This run uses the IHP SG13G2 PDK with a modified .lib file. The gates' delay, capacitance and power values were changed, so the results differ from those of the original IHP SG13G2. The other PDK files (.lef, .gds, wire RC) are unchanged.

### src/rtl/mem_access_stage.sv
// mem_access_stage: memory-access stage between EX and WB of the multi-cycle core.
// Accepts an ALU_kick_up pulse and captures the operands. Performs at most one load or
// store over a req/ack data-memory port. Then reports the result to write-back with a
// one-cycle MEM_kick_up pulse.
// Optional feature: define MEM_MISALIGN_TRAP_EN to add the MEM_fault output. With it,
// misaligned half/word accesses are trapped instead of issued.
module mem_access_stage #(
    parameter int WAIT_LIMIT = 16
) (
    input  logic        clk,
    input  logic        reset,
    input  logic        ALU_kick_up,
    input  logic [31:0] ALU_result,
    input  logic [31:0] reg_read_data_2,
    input  logic        Controller_memread,
    input  logic        Controller_memwrite,
    input  logic [2:0]  Controller_memsize,
    output logic        dmem_req,
    output logic        dmem_we,
    output logic [31:0] dmem_addr,
    output logic [3:0]  dmem_be,
    output logic [31:0] dmem_wdata,
    input  logic        dmem_ack,
    input  logic [31:0] dmem_rdata,
    output logic [31:0] MEM_result,
    output logic        MEM_kick_up,
`ifdef MEM_MISALIGN_TRAP_EN
    output logic        MEM_fault,
`endif
    output logic        MEM_busy
);

    localparam int CNT_W = (WAIT_LIMIT > 1) ? $clog2(WAIT_LIMIT) : 1;
    localparam logic [CNT_W-1:0] CNT_LAST = CNT_W'(WAIT_LIMIT - 1);

    typedef enum logic [1:0] {IDLE, REQ, DONE} state_t;
    typedef enum logic [1:0] {SZ_B, SZ_H, SZ_W} kind_t;

    // Access width from funct3; any undefined code behaves as a full word.
    function automatic kind_t size_kind(input logic [2:0] sz);
        case (sz)
            3'b000, 3'b100: size_kind = SZ_B;
            3'b001, 3'b101: size_kind = SZ_H;
            default:        size_kind = SZ_W;
        endcase
    endfunction

    state_t           state_reg, state_next;
    logic [CNT_W-1:0] wait_cnt_reg, wait_cnt_next;
    logic [31:0]      result_reg, result_next;
    logic [31:0]      addr_reg;
    logic [31:0]      data_reg;
    logic [2:0]       size_reg;
    logic             write_reg;
    logic             mem_op_in;
    logic             in_req;
    logic [7:0]       rd_byte [4];
    logic [7:0]       sel_byte;
    logic [15:0]      sel_half;
    logic [31:0]      load_data;
`ifdef MEM_MISALIGN_TRAP_EN
    logic             fault_reg, fault_next;
    logic             misalign_in;
`endif

    assign mem_op_in = Controller_memread | Controller_memwrite;
    assign in_req    = (state_reg == REQ);

`ifdef MEM_MISALIGN_TRAP_EN
    // Half needs an even address, word needs a 4-byte aligned one; bytes never trap.
    always_comb begin
        misalign_in = 1'b0;
        if (mem_op_in) begin
            case (size_kind(Controller_memsize))
                SZ_H:    misalign_in = ALU_result[0];
                SZ_W:    misalign_in = (ALU_result[1:0] != 2'b00);
                default: misalign_in = 1'b0;
            endcase
        end
    end
`endif

    // Read-data lanes, one byte per lane.
    generate
        for (genvar gi = 0; gi < 4; gi++) begin : g_rd_lane
            assign rd_byte[gi] = dmem_rdata[8*gi +: 8];
        end
    endgenerate

    // Pick the addressed lane and extend it to 32 bits.
    always_comb begin
        sel_byte  = rd_byte[addr_reg[1:0]];
        sel_half  = addr_reg[1] ? dmem_rdata[31:16] : dmem_rdata[15:0];
        load_data = dmem_rdata;
        case (size_kind(size_reg))
            SZ_B:    load_data = size_reg[2] ? {24'h0, sel_byte} : {{24{sel_byte[7]}}, sel_byte};
            SZ_H:    load_data = size_reg[2] ? {16'h0, sel_half} : {{16{sel_half[15]}}, sel_half};
            default: load_data = dmem_rdata;
        endcase
    end

    // Memory-port outputs are driven only while the request is outstanding.
    always_comb begin
        dmem_req   = in_req;
        dmem_we    = in_req & write_reg;
        dmem_addr  = 32'h0;
        dmem_be    = 4'b0000;
        dmem_wdata = 32'h0;
        if (in_req) begin
            dmem_addr = {addr_reg[31:2], 2'b00};
            case (size_kind(size_reg))
                SZ_B: begin
                    dmem_be    = 4'b0001 << addr_reg[1:0];
                    dmem_wdata = {4{data_reg[7:0]}};
                end
                SZ_H: begin
                    dmem_be    = addr_reg[1] ? 4'b1100 : 4'b0011;
                    dmem_wdata = {2{data_reg[15:0]}};
                end
                default: begin
                    dmem_be    = 4'b1111;
                    dmem_wdata = data_reg;
                end
            endcase
        end
    end

    // Operand capture on an accepted kick; inputs are ignored at all other times.
    always_ff @(posedge clk or posedge reset) begin
        if (reset) begin
            addr_reg  <= 32'h0;
            data_reg  <= 32'h0;
            size_reg  <= 3'b000;
            write_reg <= 1'b0;
        end else if (state_reg == IDLE && ALU_kick_up) begin
            addr_reg  <= ALU_result;
            data_reg  <= reg_read_data_2;
            size_reg  <= Controller_memsize;
            write_reg <= Controller_memwrite;
        end
    end

    // Next-state, wait counter and result selection for the IDLE/REQ/DONE sequence.
    always_comb begin
        state_next    = state_reg;
        wait_cnt_next = wait_cnt_reg;
        result_next   = result_reg;
`ifdef MEM_MISALIGN_TRAP_EN
        fault_next    = fault_reg;
`endif
        case (state_reg)
            IDLE: begin
                wait_cnt_next = '0;
                if (ALU_kick_up) begin
                    if (mem_op_in) begin
                        state_next = REQ;
                    end else begin
                        state_next  = DONE;
                        result_next = ALU_result;
`ifdef MEM_MISALIGN_TRAP_EN
                        fault_next  = 1'b0;
`endif
                    end
`ifdef MEM_MISALIGN_TRAP_EN
                    if (misalign_in) begin
                        state_next  = DONE;
                        result_next = 32'h0;
                        fault_next  = 1'b1;
                    end
`endif
                end
            end
            REQ: begin
                if (dmem_ack) begin
                    state_next  = DONE;
                    result_next = write_reg ? 32'h0 : load_data;
`ifdef MEM_MISALIGN_TRAP_EN
                    fault_next  = 1'b0;
`endif
                end else if (wait_cnt_reg == CNT_LAST) begin
                    state_next  = DONE;
                    result_next = 32'h0;
`ifdef MEM_MISALIGN_TRAP_EN
                    fault_next  = 1'b1;
`endif
                end else begin
                    wait_cnt_next = wait_cnt_reg + 1'b1;
                end
            end
            DONE: begin
                state_next = IDLE;
            end
            default: begin
                state_next = IDLE;
            end
        endcase
    end

    // State, wait counter and held result registers.
    always_ff @(posedge clk or posedge reset) begin
        if (reset) begin
            state_reg    <= IDLE;
            wait_cnt_reg <= '0;
            result_reg   <= 32'h0;
`ifdef MEM_MISALIGN_TRAP_EN
            fault_reg    <= 1'b0;
`endif
        end else begin
            state_reg    <= state_next;
            wait_cnt_reg <= wait_cnt_next;
            result_reg   <= result_next;
`ifdef MEM_MISALIGN_TRAP_EN
            fault_reg    <= fault_next;
`endif
        end
    end

    assign MEM_result  = result_reg;
    assign MEM_kick_up = (state_reg == DONE);
    assign MEM_busy    = in_req;
`ifdef MEM_MISALIGN_TRAP_EN
    assign MEM_fault   = fault_reg;
`endif

endmodule

### config.mk
export PLATFORM = ihp-sg13g2
export DESIGN_NAME = mem_access_stage
export DESIGN_NICKNAME = d
export VERILOG_FILES = /design/src/rtl/mem_access_stage.sv
export SDC_FILE = /design/constraint.sdc
export NUM_CORES = 1
export LEC_CHECK = 0
export BUFFER_PORTS_ARGS = -buffer_cell sg13g2_buf_2
export CAP_MARGIN = 20
export CORE_UTILIZATION = 52
export DETAILED_ROUTE_END_ITERATION = 10
export LIB_FILES = /design/modified/sg13g2_stdcell_typ_1p20V_25C.lib
export PLACE_DENSITY = 0.91
export SETUP_SLACK_MARGIN = 0.1
export SYNTH_ARGS = -nofsm -noshare
export SYNTH_HDL_FRONTEND = slang
export SYNTH_SLANG_ARGS = --single-unit
### constraint.sdc
create_clock -name clk -period 7.2 [get_ports clk]
set_clock_uncertainty 0.1 [all_clocks]
set_input_delay 1.44 -clock clk [delete_from_list [all_inputs] [get_ports clk]]
set_output_delay 1.44 -clock clk [all_outputs]
set_load 0.01 [all_outputs]
### ihp-sg13g2_excerpts/config.mk
# Some lines of ihp-sg13g2/config.mk
# A value set with ?= is a default, which the design's own settings replace.
export DONT_USE_CELLS += \
sg13g2_lgcp_1 \
sg13g2_sighold \
sg13g2_slgcp_1 \
sg13g2_dfrbp_2
export IO_PLACER_V ?= Metal2
export IO_PLACER_H ?= Metal3
export MIN_ROUTING_LAYER    ?= Metal2
export MAX_ROUTING_LAYER    ?= Metal5
### ihp-sg13g2_excerpts/tech.lef
# Some lines of ihp-sg13g2/lef/sg13g2_tech.lef
LAYER Metal2
  TYPE ROUTING ;
  DIRECTION VERTICAL ;
  PITCH 0.48 ;
  WIDTH 0.20 ;
END Metal2
LAYER Metal3
  TYPE ROUTING ;
  DIRECTION HORIZONTAL ;
  PITCH 0.42 ;
  WIDTH 0.20 ;
END Metal3
LAYER Metal4
  TYPE ROUTING ;
  DIRECTION VERTICAL ;
  PITCH 0.48 ;
  WIDTH 0.20 ;
END Metal4
LAYER Metal5
  TYPE ROUTING ;
  DIRECTION HORIZONTAL ;
  PITCH 0.42 ;
  WIDTH 0.20 ;
END Metal5
# Some lines of ihp-sg13g2/lef/sg13g2_stdcell.lef
SITE CoreSite
  CLASS CORE ;
  SIZE 0.48 BY 3.78 ;
END CoreSite
### ihp-sg13g2_excerpts/setRC.tcl
# Some lines of ihp-sg13g2/setRC.tcl
# Resistance in kohm and capacitance in pF, per um of wire. Final timing uses extracted values instead.
set_layer_rc -layer Metal2 -resistance 2.53519E-03 -capacitance 1.69121E-04
set_layer_rc -layer Metal3 -resistance 1.54329E-03 -capacitance 1.82832E-04
set_layer_rc -layer Metal4 -resistance 6.31424E-04 -capacitance 1.66454E-04
set_layer_rc -layer Metal5 -resistance 6.84051E-04 -capacitance 8.57431E-05
set_wire_rc -signal -resistance 2.07259E-03 -capacitance 1.73072E-04
set_wire_rc -clock -resistance 2.48603E-03 -capacitance 1.44812E-04
### ihp-sg13g2_excerpts/modified/cells.lib
/* modified .lib (not the original values) */
/* An excerpt, not the whole library; the values are the modified ones that the flow read. Cells:
   for some kinds of gate, the type with the most total area after synthesis of run 1. Some cells of
   the worst setup path after layout of run 1 are included. Delay tables are given for some arcs of
   that path, cut to the rows and columns near its slews and loads. The other tables are samples,
   cut to their first index points. Other cells, attributes and tables are omitted. */
/* /design/modified/sg13g2_stdcell_typ_1p20V_25C.lib (modified) */
library (sg13g2_stdcell_typ_1p20V_25C) {
  delay_model : table_lookup;
  capacitive_load_unit (1,pf);
  leakage_power_unit : "1pW";
  time_unit : "1ns";
  voltage_unit : "1V";
  nom_voltage : 1.2;
  power_lut_template (POWER_7x7ds1) {
    variable_1 : input_transition_time;
    variable_2 : total_output_net_capacitance;
  }
  lu_table_template (TIMING_DELAY_7x7ds1) {
    variable_1 : input_net_transition;
    variable_2 : total_output_net_capacitance;
  }
  power_lut_template (passive_POWER_7x1ds1) {
    variable_1 : input_transition_time;
  }
  cell (sg13g2_a21oi_1) {
    area : 9.072;
    pin (Y) {
      direction : "output";
      function : "!((A1*A2)+B1)";
      timing () {
        related_pin : "A2";
        timing_sense : negative_unate;
        timing_type : combinational;
        cell_rise (TIMING_DELAY_7x7ds1) {
          index_1 ("0.0186, 0.0966");
          index_2 ("0.001, 0.0234, 0.039");
          values ( \
            "0.067583, 0.229335, 0.340462", \
            "0.102243, 0.270154, 0.381454" \
          );
        }
      }
    }
    pin (A1) {
      direction : "input";
      capacitance : 0.00268239;
    }
    pin (A2) {
      direction : "input";
      capacitance : 0.00271405;
    }
    pin (B1) {
      direction : "input";
      capacitance : 0.00256168;
    }
  }
  cell (sg13g2_a22oi_1) {
    area : 10.8486;
    cell_leakage_power : 190.245;
    pin (Y) {
      direction : "output";
      function : "!((A1*A2)+(B1*B2))";
    }
    pin (A1) {
      direction : "input";
      capacitance : 0.00276221;
    }
    pin (A2) {
      direction : "input";
      capacitance : 0.00275516;
    }
    pin (B1) {
      direction : "input";
      capacitance : 0.0027037;
    }
    pin (B2) {
      direction : "input";
      capacitance : 0.0026837;
    }
  }
  cell (sg13g2_and2_1) {
    area : 9.072;
    cell_leakage_power : 166.508;
    pin (X) {
      direction : "output";
      function : "(A*B)";
      timing () {
        related_pin : "A";
        timing_sense : positive_unate;
        timing_type : combinational;
        cell_rise (TIMING_DELAY_7x7ds1) {
          index_1 ("0.0186, 0.0966");
          index_2 ("0.001, 0.0234, 0.039");
          values ( \
            "0.0875127, 0.178308, 0.235996", \
            "0.130003, 0.222083, 0.279671" \
          );
        }
      }
    }
    pin (A) {
      direction : "input";
      capacitance : 0.00264426;
    }
    pin (B) {
      direction : "input";
      capacitance : 0.00263756;
    }
  }
  cell (sg13g2_buf_1) {
    area : 7.2576;
    cell_leakage_power : 197.467;
    pin (X) {
      direction : "output";
      function : "A";
      timing () {
        related_pin : "A";
        timing_sense : positive_unate;
        timing_type : combinational;
        cell_rise (TIMING_DELAY_7x7ds1) {
          index_1 ("0.174, 0.3294, 0.6408");
          index_2 ("0.0234, 0.039, 0.0648");
          values ( \
            "0.244214, 0.30651, 0.409379", \
            "0.289867, 0.352046, 0.45445", \
            "0.356081, 0.417727, 0.520001" \
          );
        }
      }
    }
    pin (A) {
      direction : "input";
      capacitance : 0.00255763;
    }
  }
  cell (sg13g2_dfrbpq_1) {
    area : 48.9888;
    cell_leakage_power : 612.619;
    pin (Q) {
      direction : "output";
      function : "IQ";
      timing () {
        related_pin : "CLK";
        timing_sense : non_unate;
        timing_type : rising_edge;
        cell_rise (TIMING_DELAY_7x7ds1) {
          index_1 ("0.0186, 0.0966");
          index_2 ("0.0234, 0.039");
          values ( \
            "0.319041, 0.381416", \
            "0.373971, 0.436513" \
          );
        }
      }
    }
    pin (CLK) {
      direction : "input";
      capacitance : 0.00299125;
      internal_power () {
        rise_power (passive_POWER_7x1ds1) {
          index_1 ("0.0186, 0.0966");
          values ( \
            "0.00883744, 0.0085284" \
          );
        }
      }
    }
    pin (D) {
      direction : "input";
      capacitance : 0.00153319;
    }
    pin (RESET_B) {
      direction : "input";
      capacitance : 0.00549359;
    }
    ff (IQ,IQN) {
      clear : "RESET_B'";
      clocked_on : "CLK";
      next_state : "D";
    }
  }
  cell (sg13g2_inv_1) {
    area : 5.4432;
    cell_leakage_power : 110.886;
    pin (Y) {
      direction : "output";
      function : "!(A)";
      timing () {
        related_pin : "A";
        timing_sense : negative_unate;
        timing_type : combinational;
        cell_rise (TIMING_DELAY_7x7ds1) {
          index_1 ("0.0186, 0.0966, 0.174");
          index_2 ("0.001, 0.0234, 0.039");
          values ( \
            "0.0361939, 0.149419, 0.225521", \
            "0.0701068, 0.224187, 0.303322", \
            "0.0870484, 0.283413, 0.371777" \
          );
        }
      }
    }
    pin (A) {
      direction : "input";
      capacitance : 0.00255203;
    }
  }
  cell (sg13g2_mux2_1) {
    area : 18.144;
    cell_leakage_power : 431.093;
    pin (X) {
      direction : "output";
      function : "(!S*A0)+(S*A1)";
      timing () {
        related_pin : "A0";
        timing_sense : positive_unate;
        timing_type : combinational;
        cell_rise (TIMING_DELAY_7x7ds1) {
          index_1 ("0.0186, 0.0966");
          index_2 ("0.001, 0.0234, 0.039");
          values ( \
            "0.152414, 0.288655, 0.374291", \
            "0.220927, 0.35781, 0.443632" \
          );
        }
      }
      internal_power () {
        related_pin : "S";
        rise_power (POWER_7x7ds1) {
          index_1 ("0.0186, 0.0966, 0.174");
          index_2 ("0.001, 0.0234, 0.039");
          values ( \
            "0.00925831, 0.00964652, 0.00967457", \
            "0.00916514, 0.00953366, 0.00959323", \
            "0.00913331, 0.00942962, 0.00949246" \
          );
        }
      }
    }
    pin (A0) {
      direction : "input";
      capacitance : 0.00297519;
    }
    pin (A1) {
      direction : "input";
      capacitance : 0.00308653;
    }
    pin (S) {
      direction : "input";
      capacitance : 0.00540383;
    }
  }
  cell (sg13g2_nand2_1) {
    area : 7.2576;
    cell_leakage_power : 143.805;
    pin (Y) {
      direction : "output";
      function : "!(A*B)";
      timing () {
        related_pin : "B";
        timing_sense : negative_unate;
        timing_type : combinational;
        cell_fall (TIMING_DELAY_7x7ds1) {
          index_1 ("0.174, 0.3294, 0.6408");
          index_2 ("0.001, 0.0234, 0.039");
          values ( \
            "0.0754506, 0.200286, 0.269282", \
            "0.0941798, 0.252538, 0.330168", \
            "0.119059, 0.333841, 0.429467" \
          );
        }
      }
      internal_power () {
        related_pin : "B";
        rise_power (POWER_7x7ds1) {
          index_1 ("0.0186, 0.0966");
          index_2 ("0.001, 0.0234, 0.039");
          values ( \
            "0.00232096, 0.00249651, 0.00246714", \
            "0.00213945, 0.00233454, 0.00234072" \
          );
        }
      }
    }
    pin (A) {
      direction : "input";
      capacitance : 0.0026262;
    }
    pin (B) {
      direction : "input";
      capacitance : 0.00271009;
    }
  }
  cell (sg13g2_nor2b_1) {
    area : 9.072;
    cell_leakage_power : 217.531;
    pin (Y) {
      direction : "output";
      function : "!(A+!B_N)";
      timing () {
        related_pin : "A";
        timing_sense : negative_unate;
        timing_type : combinational;
        cell_rise (TIMING_DELAY_7x7ds1) {
          index_1 ("0.0186, 0.0966");
          index_2 ("0.001, 0.0234, 0.039");
          values ( \
            "0.038501, 0.183216, 0.281499", \
            "0.063497, 0.221662, 0.320071" \
          );
        }
      }
    }
    pin (A) {
      direction : "input";
      capacitance : 0.00283578;
    }
    pin (B_N) {
      direction : "input";
      capacitance : 0.00219795;
    }
  }
  cell (sg13g2_o21ai_1) {
    area : 9.072;
    cell_leakage_power : 122.841;
    pin (Y) {
      direction : "output";
      function : "!((A1+A2)*B1)";
      timing () {
        related_pin : "A1";
        timing_sense : negative_unate;
        timing_type : combinational;
        cell_rise (TIMING_DELAY_7x7ds1) {
          index_1 ("0.0186, 0.0966");
          index_2 ("0.001, 0.0234");
          values ( \
            "0.0975886, 0.326495", \
            "0.139209, 0.373807" \
          );
        }
      }
    }
    pin (A1) {
      direction : "input";
      capacitance : 0.00313554;
    }
    pin (A2) {
      direction : "input";
      capacitance : 0.00310676;
    }
    pin (B1) {
      direction : "input";
      capacitance : 0.00298496;
    }
  }
  cell (sg13g2_or2_1) {
    area : 9.072;
    cell_leakage_power : 151.661;
    pin (X) {
      direction : "output";
      function : "(A+B)";
      timing () {
        related_pin : "B";
        timing_sense : positive_unate;
        timing_type : combinational;
        cell_rise (TIMING_DELAY_7x7ds1) {
          index_1 ("0.174, 0.3294");
          index_2 ("0.001, 0.0234");
          values ( \
            "0.198339, 0.321923", \
            "0.252856, 0.382825" \
          );
        }
      }
    }
    pin (A) {
      direction : "input";
      capacitance : 0.00214781;
    }
    pin (B) {
      direction : "input";
      capacitance : 0.00199849;
    }
  }
  cell (sg13g2_tielo) {
    area : 7.2576;
    cell_leakage_power : 90.2429;
    pin (L_LO) {
      direction : "output";
      function : "0";
    }
  }
}
The following results are with the modified .lib, not the original.
# The excerpt's cells in the synthesized netlist of run 1
# cell count area_um2
set synth_cells_by_type {}
lappend synth_cells_by_type {dfrbpq_1 106 5192.8}
lappend synth_cells_by_type {mux2_1 77 1397.1}
lappend synth_cells_by_type {nand2_1 75 544.3}
lappend synth_cells_by_type {a22oi_1 48 520.7}
lappend synth_cells_by_type {and2_1 54 489.9}
lappend synth_cells_by_type {a21oi_1 41 372.0}
lappend synth_cells_by_type {o21ai_1 41 372.0}
lappend synth_cells_by_type {buf_1 28 203.2}
lappend synth_cells_by_type {nor2b_1 13 117.9}
lappend synth_cells_by_type {or2_1 10 90.7}
lappend synth_cells_by_type {inv_1 9 49.0}
lappend synth_cells_by_type {tielo 1 7.3}
lappend synth_cells_by_type {{other types (17)} 117 1239.2}
lappend synth_cells_by_type {{all cells} 620 10596.1}

# Slew, load and delay along the final worst setup path of run 1
# Extracted parasitics: loads include the wires, and delays are computed at the effective capacitance, not at the whole load.
dict set report layout_path_start {
  path_type {reg2out}
  launch_clk_at_ns 0.4622
}
# cell pins edges input_wire_delay_ns input_transition_ns load_cap_pF cell_delay_ns t_out_ns
set layout_path_arcs {}
lappend layout_path_arcs {dfrbpq_1 {CLK to Q} {rise to rise} 0.0000 0.0510 0.0335 0.3821 0.8444}
lappend layout_path_arcs {buf_1 {A to X} {rise to rise} 0.0002 0.2035 0.0294 0.2767 1.1213}
lappend layout_path_arcs {buf_1 {A to X} {rise to rise} 0.0003 0.1808 0.0439 0.3276 1.4491}
lappend layout_path_arcs {or2_1 {B to X} {rise to rise} 0.0006 0.2633 0.0224 0.3514 1.8011}
lappend layout_path_arcs {buf_1 {A to X} {rise to rise} 0.0001 0.1851 0.0291 0.2702 2.0714}
lappend layout_path_arcs {nand2_1 {B to Y} {rise to fall} 0.0002 0.1790 0.0080 0.1151 2.1868}
lappend layout_path_arcs {a21oi_1 {A2 to Y} {fall to rise} 0.0001 0.0742 0.0047 0.1199 2.3068}
lappend layout_path_arcs {buf_2 {A to X} {rise to rise} 0.0000 0.1065 0.0150 0.1692 2.4760}
dict set report layout_path_end {
  t_arrival_ns 2.4762
  required_ns 5.6600
  setup_slack_ns 3.1838
}

The following results are with the modified .lib, not the original.
==> results of run 1 <==
==> cell families after synthesis <==
group | count (synthesis)
buf+inv | 65
simple gates | 208
flops | 106
other cells | 1
mux | 78
compound gates | 162
==> path summary, 6_finish.rpt <==
kind                               start              to  depth (start not counted)
max reg2reg                  size_reg[0]  MEM_result[14]                          8
max in group asynchronous          reset    addr_reg[11]                          6
min in group asynchronous          reset     addr_reg[2]                          2
min reg2reg                MEM_result[5]   MEM_result[5]                          2
min                        MEM_result[5]   MEM_result[5]                          2
max                          size_reg[0]  dmem_wdata[11]                          7
==> per-layer routing <==
metal   share of wire  wire length (um)  GRT usage
Metal5              0                 0          0
Metal4          0.038              1010          0
Metal3           0.47             12400      0.183
Metal2           0.49             13000      0.263
==> power groups by stage <==
| stage | registers, mW | clock network (mW) | logic (mW) |
|---|---|---|---|
| after floorplan | 1.06 | 0 | 0.706 |
| after global placement | 1.09 | 0 | 1.03 |
| after detailed placement | 1.10 | 0 | 1.06 |
| after CTS | 1.09 | 0.637 | 1.07 |
| after global routing | 1.12 | 0.660 | 1.16 |
| final | 1.09 | 0.631 | 1.07 |
==> metrics by stage <==
| step | power [mW] | utilization |
|---|---|---|
| global placement | 2.12 | 0.631 |
| finish | 2.79 | 0.671 |
| floorplan | 1.77 | - |
| detailed placement | 2.16 | 0.631 |
| global route | 2.94 | 0.671 |
| CTS | 2.80 | 0.671 |
==> placed cells by master, fill, tap and decap left out, types with 2 or more instances in the layout <==
| master | Yosys | final |
|---|---|---|
| nor3_2 | 2 | 2 |
| inv_1 | 9 | 9 |
| dfrbpq_1 | 106 | 106 |
| a21o_1 | 30 | 30 |
| nand3_1 | 8 | 8 |
| buf_2 | 22 | 212 |
| nor2b_1 | 13 | 13 |
| buf_16 | 0 | 16 |
| a21oi_1 | 41 | 41 |
| o21ai_1 | 41 | 41 |
| nand2_1 | 75 | 75 |
| mux2_1 | 77 | 77 |
| tielo | 1 | 2 |
| nor2_1 | 13 | 13 |
| nand2b_1 | 28 | 28 |
| buf_1 | 28 | 74 |
| and2_1 | 54 | 54 |
| a22oi_1 | 48 | 48 |
| or2_1 | 10 | 10 |
| inv_2 | 2 | 2 |
==> area by class of cell <==
cell class                      count  share of cell area
Clock buffer                       23              0.0603
Inverter                           11             0.00476
Multi-Input combinational cell    448               0.364
Sequential cell                   106               0.389
Tie cell                            2             0.00109
Timing Repair Buffer              280               0.180
==> worst max-delay path, delay by kind of cell, from the launching register on <==
kind                   cells  cell delay (ns)
buffers and inverters      4             1.05
and+or+nand+nor            2             0.47
DFF                        1             0.38
AOI/OAI and AO/OA          1             0.12
==> out/results.tsv, run 1 <==
metric	value	unit
cts_setup_buffers	0	
placed_area	0.0125	mm2
clock_latency	0.47	ns
antenna_found_initial	0	
ys_seq_area_frac	0.490	
synth-compound-area-share	0.158	
power.density	209	mW/mm2
leakage	795	nW
io_buffers	206	
cp-start-kind	flop	
drv_fanout	1	
dieArea	0.0316	mm2
path_clk_slew	0.05	ns
syn_area	0.0106	mm2
power_frac_seq	0.392	
avgSynthCellArea	17.1	um2
p_clk_frac	0.226	
synth_top_cell_by_area	dfrbpq_1	
crit_path_max_incr_delay	0.38	ns
max-cap-violations	0	
cts_buffers	17	
timing.setup.tns	0	ns
vdd_drop_max	0.00383	V
synthMuxAreaShare	0.134	
ys_ff_latch	106	
ctsRootBufferMaster	buf_8	
end_kind	output port	
rows	37	
period_share	0.558	
drtAntennaViolNets	0	
crit_chain	buf_1, buf_1, or2_1, buf_1, nand2_1, a21oi_1, buf_2	
hold_viol_final	0	
switchingPower	0.813	mW
grt-ovfl-total	0	
crit_fanout	8	
synth_comb_area_leader	simple AND/OR/NAND/NOR gates	
initial_core_util	0.533	
rrSetupSlack	4.51	ns
max_freq	249	MHz
stdcell_count	870	
required	5.66	ns
synth.most_common_cell	dfrbpq_1	
synthFlopType	dfrbpq_1	
cts.sinks	106	
dp_hpwl	21.6	mm
regArea	0.00519	mm2
place_congestion	0.584	
die_w	178	um
internal_power	1.97	mW
routed_via_density	5.98	
final-setup-viol-count	0	
htree_levels	4	
area_growth	25.8	%
wl	26.3	mm
synth_xor_area_frac	0	
worst_slew_pin_slew	0.455	ns
dp_cells	847	
violations	fanout limit	
postCtsResizedCells	0	
rsz0062_at_grt	no	
grt_max_degree	17	
top_level_ports	209	
grt_pass1_wl	38.7	mm
grt_pass1_vias	5501	
status	finished, violations left	
multi_input_comb_area	0.00486	mm2
holdWs	0.343	ns
yosys.area_share.simple	0.166	
cts_buffer_depth	2	
ys_types	29	
nets	971	
crit_path_top_delay_cell	dfrbpq_1	
yosysTopAreaCellShare	0.490	
drc	0	
fin_ws	3.18	ns
cts_tree	built	
fp.dieH	178	um
relSlewSlack	0.818	
first_pass_iters	4	
final_area	0.0133	mm2
synthTopCellsByCount	dfrbpq_1, mux2_1, nand2_1	
fin_crit	4.02	ns
cp_common_cell	buf_1	
comb_power_share	0.382	
num_vias	5202	
first_iter_violations	285	
taps	0	
path_class	flop to output port	
ys_warn_count	1	
p_sw_frac	0.292	
antenna_cells	0	
hold_class	flop to flop	
cts_hold_buf	0	
cp.arrival	2.48	ns
syn-instance-count	620	
synth.area.top_cells	dfrbpq_1, mux2_1, nand2_1, a22oi_1, and2_1	
slew_viol_final	0	
core-area	0.0199	mm2
wl_per_cell	30.3	um
grt_use_total	0.110	
pre_cts_ws	3.49	ns
layout-drive-gt1-share	0.272	
fillers	941	
No activity file was read; power rests on OpenSTA's default activity.
==> run 2: changes to the inputs <==
--- a/config.mk
+++ b/config.mk
@@ -5,12 +5,13 @@
 export SDC_FILE = /design/constraint.sdc
 export NUM_CORES = 1
 export LEC_CHECK = 0
+export ABC_AREA = 1
 export BUFFER_PORTS_ARGS = -buffer_cell sg13g2_buf_2
 export CAP_MARGIN = 20
-export CORE_UTILIZATION = 52
+export CORE_UTILIZATION = 47
 export DETAILED_ROUTE_END_ITERATION = 10
 export LIB_FILES = /design/modified/sg13g2_stdcell_typ_1p20V_25C.lib
-export PLACE_DENSITY = 0.91
+export PLACE_DENSITY = 0.87
 export SETUP_SLACK_MARGIN = 0.1
 export SYNTH_ARGS = -nofsm -noshare
 export SYNTH_HDL_FRONTEND = slang
==> constraint.sdc (replaced) <==
create_clock -name clk -period 3.6 [get_ports clk]
set_clock_uncertainty 0.1 [all_clocks]
set_input_delay 0.72 -clock clk [delete_from_list [all_inputs] [get_ports clk]]
set_output_delay 0.72 -clock clk [all_outputs]
set_load 0.01 [all_outputs]
The following results are with the modified .lib, not the original.
==> run 2 against run 1 <==
Net effect: the run still ends with fanout limit unresolved; worst setup slack lost 2.7 ns; routed wire length grew 2.0%; register-to-register slack lost 3.6 ns; critical path depth is the same; synthesized cell count grew 10%; sequential cell count is the same; largest cell class unchanged.
==> out/results.tsv, run 2 <==
metric	value	unit	change
syn_area	0.0106	mm2	about the same
crit_fanout	8		unchanged
synth.area.top_cells	dfrbpq_1, a21oi_1, nor2_1, nand2_1, mux2_1		was dfrbpq_1, mux2_1, nand2_1, a22oi_1, and2_1
power_frac_seq	0.384		was 0.392
max-cap-violations	0		unchanged
hold_viol_final	0		unchanged
area_growth	25.1	%	was 25.8%
synthTopCellsByCount	nor2_1, a21oi_1, dfrbpq_1		was dfrbpq_1, mux2_1, nand2_1
worstHoldStart	wait_cnt_reg[2]		was MEM_result[5]
switchingPower	1.69	mW	was 0.813 mW
whs_endpoint	wait_cnt_reg[2]		was MEM_result[5]
first_pass_iters	5		was 4
synthFlopType	dfrbpq_1		unchanged
final_area	0.0133	mm2	about the same
timing.setup.tns	0	ns	unchanged
fp.dieH	185	um	was 178 um
syn-instance-count	683		was 620
num_vias	5609		was 5202
vdd_drop_max	0.00800	V	was 0.00383 V
grt_pass1_wl	39.8	mm	was 38.7 mm
power.total	5.51	mW	was 2.79 mW
cts.sinks	106		unchanged
required	2.78	ns	was 5.66 ns
routed_via_density	5.93		was 5.98
use_metal2	0.266		was 0.263
top_level_ports	209		unchanged
p_sw_frac	0.307		was 0.292
ys_ff_latch	106		unchanged
antenna_cells	0		unchanged
path_clk_slew	0.05	ns	about the same
rows	39		was 37
placed_area	0.0125	mm2	about the same
cp-start-kind	flop		unchanged
top_usage_layer	Metal2		unchanged
cts_buffers	17		unchanged
wl_per_cell	28.4	um	was 30.3 um
grt_pass1_vias	5578		was 5501
metal4_usage	0.00393		was 0
comb_power_share	0.387		was 0.382
r2r_end	MEM_result[27]		was MEM_result[14]
internal_power	3.81	mW	was 1.97 mW
nets	1047		was 971
cts_tree	built		unchanged
dp_hpwl	22.3	mm	was 21.6 mm
grt-ovfl-total	0		unchanged
max_freq	323	MHz	
rrSetupSlack	0.92	ns	was 4.51 ns
htree_levels	4		unchanged
antenna_found_initial	0		unchanged
fin_crit	3.10	ns	
first_iter_violations	358		was 285
place_congestion	0.561		was 0.584
layout_commonest_cell	buf_2		unchanged
worst_slew_pin_slew	0.503	ns	was 0.455 ns
layout-drive-gt1-share	0.285		was 0.272
cts_hold_buf	0		unchanged
synth.most_common_cell	nor2_1		was dfrbpq_1
synth_top_cell_by_area	dfrbpq_1		unchanged
end_kind	output port		unchanged
p_clk_frac	0.229		was 0.226
hold_class	flop to flop		unchanged
ys_seq_area_frac	0.489		was 0.490
drc	0		unchanged
worstReg2RegStart	state_reg[0]		was size_reg[0]
final_cell_mix	buf_2, nor2_1, a21oi_1, dfrbpq_1, nand2_1		was buf_2, dfrbpq_1, mux2_1, nand2_1, buf_1
violations	fanout limit		unchanged
taps	0		unchanged
ys_types	28		was 29
drtAntennaViolNets	0		unchanged
clock_latency	0.47	ns	about the same
grt_use_total	0.104		was 0.110
rr_worst_depth	9		was 8
cp.arrival	2.28	ns	was 2.48 ns
status	finished, violations left		unchanged
yosysTopAreaCellShare	0.489		was 0.490
initial_core_util	0.481		was 0.533
core-area	0.0221	mm2	was 0.0199 mm2
leakage	999	nW	was 795 nW
postCtsResizedCells	0		unchanged
die_w	185	um	was 178 um
wl	26.9	mm	was 26.3 mm
rsz0062_at_grt	no		unchanged
final-setup-viol-count	0		unchanged
period_share	0.860		
grt_max_degree	17		unchanged
drv_fanout	1		unchanged
cts_buffer_depth	2		unchanged
avgSynthCellArea	15.5	um2	was 17.1 um2
cts_setup_buffers	0		unchanged
slew_viol_final	0		unchanged
holdPathStages	2		unchanged
path_class	flop to output port		unchanged
io_buffers	206		unchanged
ctsRootBufferMaster	buf_8		unchanged
relSlewSlack	0.799		was 0.818
ys_warn_count	1		unchanged
power.density	415	mW/mm2	was 209 mW/mm2
gr-usage-metal3	0.157		was 0.183
dieArea	0.0343	mm2	was 0.0316 mm2
## run 2: cell types whose count changed after synthesis, sizes merged, moves of 12 or more
cell | before | now
a21o | 30 | 0
mux2 | 78 | 42
o21ai | 41 | 11
a21oi | 42 | 120
nand2 | 75 | 120
nand2b | 28 | 3
inv | 11 | 46
nor2 | 14 | 121
and2 | 54 | 0
nor2b | 13 | 25
nand3 | 8 | 28
a22oi | 48 | 1
## run 2: area by class of cell
| class | count | area (um2) |
|---|---|---|
| Multi-Input combinational cell | 483 | 4510 |
| Sequential cell | 106 | 5190 |
| Timing Repair Buffer | 286 | 2470 |
| Inverter | 46 | 292 |
| Fill cell | 1176 | 8800 |
| Clock buffer | 23 | 804 |
| Tie cell | 2 | 14.5 |
## run 2: logic make-up (layout without fill, tap and decap cells)
| group | count (synthesis) | in the layout | synth area share |
|---|---|---|---|
| simple gates | 301 | 301 | 0.224 |
| compound gates | 140 | 140 | 0.129 |
| flops | 106 | 106 | 0.489 |
| buf+inv | 93 | 355 | 0.0856 |
| mux | 42 | 42 | 0.0718 |
| other cells | 1 | 2 | 0.000684 |
## run 2: stage by stage
step                cells  utilization  hold slack (ns)  setup slack [ns]
detailed placement    923        0.565            0.293             0.979
floorplan             684            -            0.266             0.604
CTS                   946        0.601            0.313             0.448
global placement      923        0.565            0.282              1.07
global route          946        0.601            0.336             0.282
finish                946        0.601            0.310             0.503
## run 2: power groups by stage
stage / Clock (mW) / Combinational [mW] / Sequential, mW
after detailed placement: 0 / 2.12 / 2.13
after floorplan: 0 / 1.43 / 2.10
after CTS: 1.28 / 2.13 / 2.12
after global placement: 0 / 2.06 / 2.12
final: 1.26 / 2.13 / 2.12
after global routing: 1.32 / 2.33 / 2.16
## run 2: routing by layer
metal   wire length, um  share of wire
Metal5               39         0.0015
Metal4             1560          0.058
Metal2            13900           0.52
Metal3            11300           0.42
## run 2: worst max path at each step
| stage | to | from | slack, ns | depth (start not counted) |
|---|---|---|---|---|
| detailed placement | MEM_result[27] | state_reg[0] | 0.98 | 9 |
| global placement | MEM_result[27] | state_reg[0] | 1.07 | 9 |
| finish | dmem_addr[14] | state_reg[0] | 0.50 | 7 |
| global route | dmem_addr[17] | state_reg[0] | 0.28 | 7 |
| CTS | dmem_addr[14] | state_reg[0] | 0.45 | 7 |
| floorplan | MEM_result[0] | reset | 0.60 | 1 |
## run 2: worst max-delay path, stage by stage (launching register included)
cell and delay (ns):
dfrbpq_1 0.35, inv_4 0.12, nor2_2 0.18, inv_2 0.20
buf_1 0.32, buf_1 0.32, nor2_1 0.14, buf_2 0.17
==> run 3: changes to the inputs <==
--- a/config.mk
+++ b/config.mk
@@ -8,6 +8,7 @@
 export ABC_AREA = 1
 export BUFFER_PORTS_ARGS = -buffer_cell sg13g2_buf_2
 export CAP_MARGIN = 20
+export CORE_MARGIN = 20
 export CORE_UTILIZATION = 47
 export DETAILED_ROUTE_END_ITERATION = 10
 export LIB_FILES = /design/modified/sg13g2_stdcell_typ_1p20V_25C.lib
The following results are with the modified .lib, not the original.
==> run 3 against run 2 <==
Net effect: the flow still finishes with violations (fanout limit); sequential cell count did not move; non-clock buffer count increased by 1; first-iteration DRC count is 8.4% lower; maximum frequency down 1.7%; worst hold slack better by 0.0064 ns; cell count up 0.11%; total power is 0.14% lower; sequential share of layout area is essentially flat; global-route usage shrank 0.59 points; clock power is essentially flat; critical path type unchanged; largest power group unchanged.
==> out/results.tsv, run 3 (same netlist as run 2, synthesis figures left out) <==
metric	value	unit	change
status	finished, violations left		unchanged
violations	fanout limit		unchanged
cts_buffer_depth	2		unchanged
first_iter_violations	328		was 358
holdWs	0.316	ns	was 0.310 ns
cts_setup_buffers	0		unchanged
initial_core_util	0.481		unchanged
wl	26.9	mm	about the same
required	2.78	ns	about the same
routed_via_density	5.85		was 5.93
rsz0062_at_grt	no		unchanged
slew_viol_final	0		unchanged
whs_endpoint	wait_cnt_reg[1]		was wait_cnt_reg[2]
path_clk_slew	0.05	ns	about the same
worst_slew_pin_slew	0.501	ns	was 0.503 ns
wl_per_cell	28.5	um	was 28.4 um
rows	39		unchanged
wl_metal4	1.22	mm	was 1.56 mm
pre_cts_ws	0.942	ns	was 0.979 ns
rr_worst_depth	9		unchanged
drtAntennaViolNets	0		unchanged
fin_ws	0.449	ns	was 0.503 ns
rrSetupSlack	1.18	ns	was 0.92 ns
cp-start-kind	flop		unchanged
comb_power_share	0.386		was 0.387
io_buffers	206		unchanged
first_pass_iters	4		was 5
final-setup-viol-count	0		unchanged
cts.sinks	106		unchanged
postCtsResizedCells	0		unchanged
clock_latency	0.47	ns	about the same
grt_use_total	0.0978		was 0.104
nets	1048		was 1047
core-area	0.0221	mm2	unchanged
switchingPower	1.68	mW	was 1.69 mW
vdd_drop_max	0.00481	V	was 0.00800 V
grt_max_degree	17		unchanged
cts_buffers	17		unchanged
drc	0		unchanged
fp.dieH	190	um	was 185 um
final_cell_mix	buf_2, nor2_1, a21oi_1, dfrbpq_1, nand2_1		unchanged
hold_viol_final	0		unchanged
drt-metal2-wl	14.2	mm	was 13.9 mm
die_w	190	um	was 185 um
crit_fanout	8		unchanged
ctsRootBufferMaster	buf_8		unchanged
max_freq	317	MHz	was 323 MHz
power_frac_seq	0.384		about the same
htree_levels	4		unchanged
holdPathStages	2		unchanged
taps	0		unchanged
p_sw_frac	0.306		was 0.307
power.density	414	mW/mm2	was 415 mW/mm2
antenna_found_initial	0		unchanged
timing.setup.tns	0	ns	unchanged
cp.arrival	2.33	ns	was 2.28 ns
grt_pass1_wl	39.5	mm	was 39.8 mm
cts_hold_buf	0		unchanged
leakage	1000	nW	was 999 nW
grt_pass1_vias	5502		was 5578
maxUsedRoutingLayer	Metal4		was Metal5
layout_commonest_cell	buf_2		unchanged
internal_power	3.82	mW	was 3.81 mW
num_vias	5538		was 5609
area_growth	25.0	%	was 25.1%
period_share	0.875		was 0.860
p_clk_frac	0.230		was 0.229
hold_class	flop to flop		unchanged
worstHoldStart	wait_cnt_reg[1]		was wait_cnt_reg[2]
end_kind	output port		unchanged
worstReg2RegStart	state_reg[0]		unchanged
place_congestion	0.566		was 0.561
layout-drive-gt1-share	0.283		was 0.285
max-cap-violations	0		unchanged
r2r_end	MEM_result[29]		was MEM_result[27]
cts_tree	built		unchanged
path_class	flop to output port		unchanged
fin_crit	3.15	ns	was 3.10 ns
grt-ovfl-total	0		unchanged
top_level_ports	209		unchanged
dp_hpwl	22.6	mm	was 22.3 mm
relSlewSlack	0.800		was 0.799
drv_fanout	1		unchanged
dieArea	0.0362	mm2	was 0.0343 mm2
routed-wl-metal3	11.5	mm	was 11.3 mm
antenna_cells	0		unchanged
run 3: cell types whose count changed in the layout (fill, tap and decap cells not counted), sizes merged:
cell	previous run	this run
buf	309	310
run 3: how the worst max path moves through the flow:
| stage | from | to | slack [ns] |
|---|---|---|---|
| 3_5_place_dp | Controller_memwrite | MEM_result[23] | 0.94 |
| 2_1_floorplan | reset | MEM_result[0] | 0.60 |
| 5_1_grt | state_reg[0] | dmem_addr[16] | 0.21 |
| 3_3_place_gp | Controller_memread | MEM_result[26] | 0.98 |
| 6_report | state_reg[0] | dmem_addr[19] | 0.45 |
| 4_1_cts | state_reg[0] | dmem_addr[19] | 0.41 |
run 3: power by group through the flow:
| stage | logic (mW) | registers (mW) | clock network, mW |
|---|---|---|---|
| 3_3_place_gp | 2.08 | 2.11 | 0 |
| 3_5_place_dp | 2.12 | 2.13 | 0 |
| 6_report | 2.12 | 2.11 | 1.26 |
| 5_1_grt | 2.34 | 2.15 | 1.32 |
| 4_1_cts | 2.13 | 2.11 | 1.28 |
| 2_1_floorplan | 1.43 | 2.10 | 0 |
run 3: cell type report:
cell class | instances | area [um2]
fillers | 1182 | 8810
tie cells | 2 | 14.5
repair buffers | 287 | 2460
flip-flops and latches | 106 | 5190
multi-input cells | 483 | 4510
clock buffers | 23 | 804
inverters | 46 | 292
run 3: routing by layer:
metal | track usage | up-vias
Metal2 | 0.252 | 2526
Metal5 | 0 | -
Metal4 | 0.00284 | 0
Metal3 | 0.148 | 170
Metal1 | - | 2842
run 3: per-stage QoR:
stage          power [mW]   util  cells  area (um2)
6_report             5.50  0.601    947       13300
5_1_grt              5.81  0.601    947       13300
4_1_cts              5.52  0.601    947       13300
3_5_place_dp         4.25  0.565    924       12500
3_3_place_gp         4.18  0.565    924       12500
2_1_floorplan        3.53      -    684       10600
run 3: worst max-delay path, stage by stage (launching register included):
cell	delay (ns)
dfrbpq_1	0.35
inv_4	0.13
nor2_2	0.18
inv_2	0.20
buf_1	0.25
buf_1	0.23
buf_1	0.26
nor2_1	0.11
buf_2	0.16
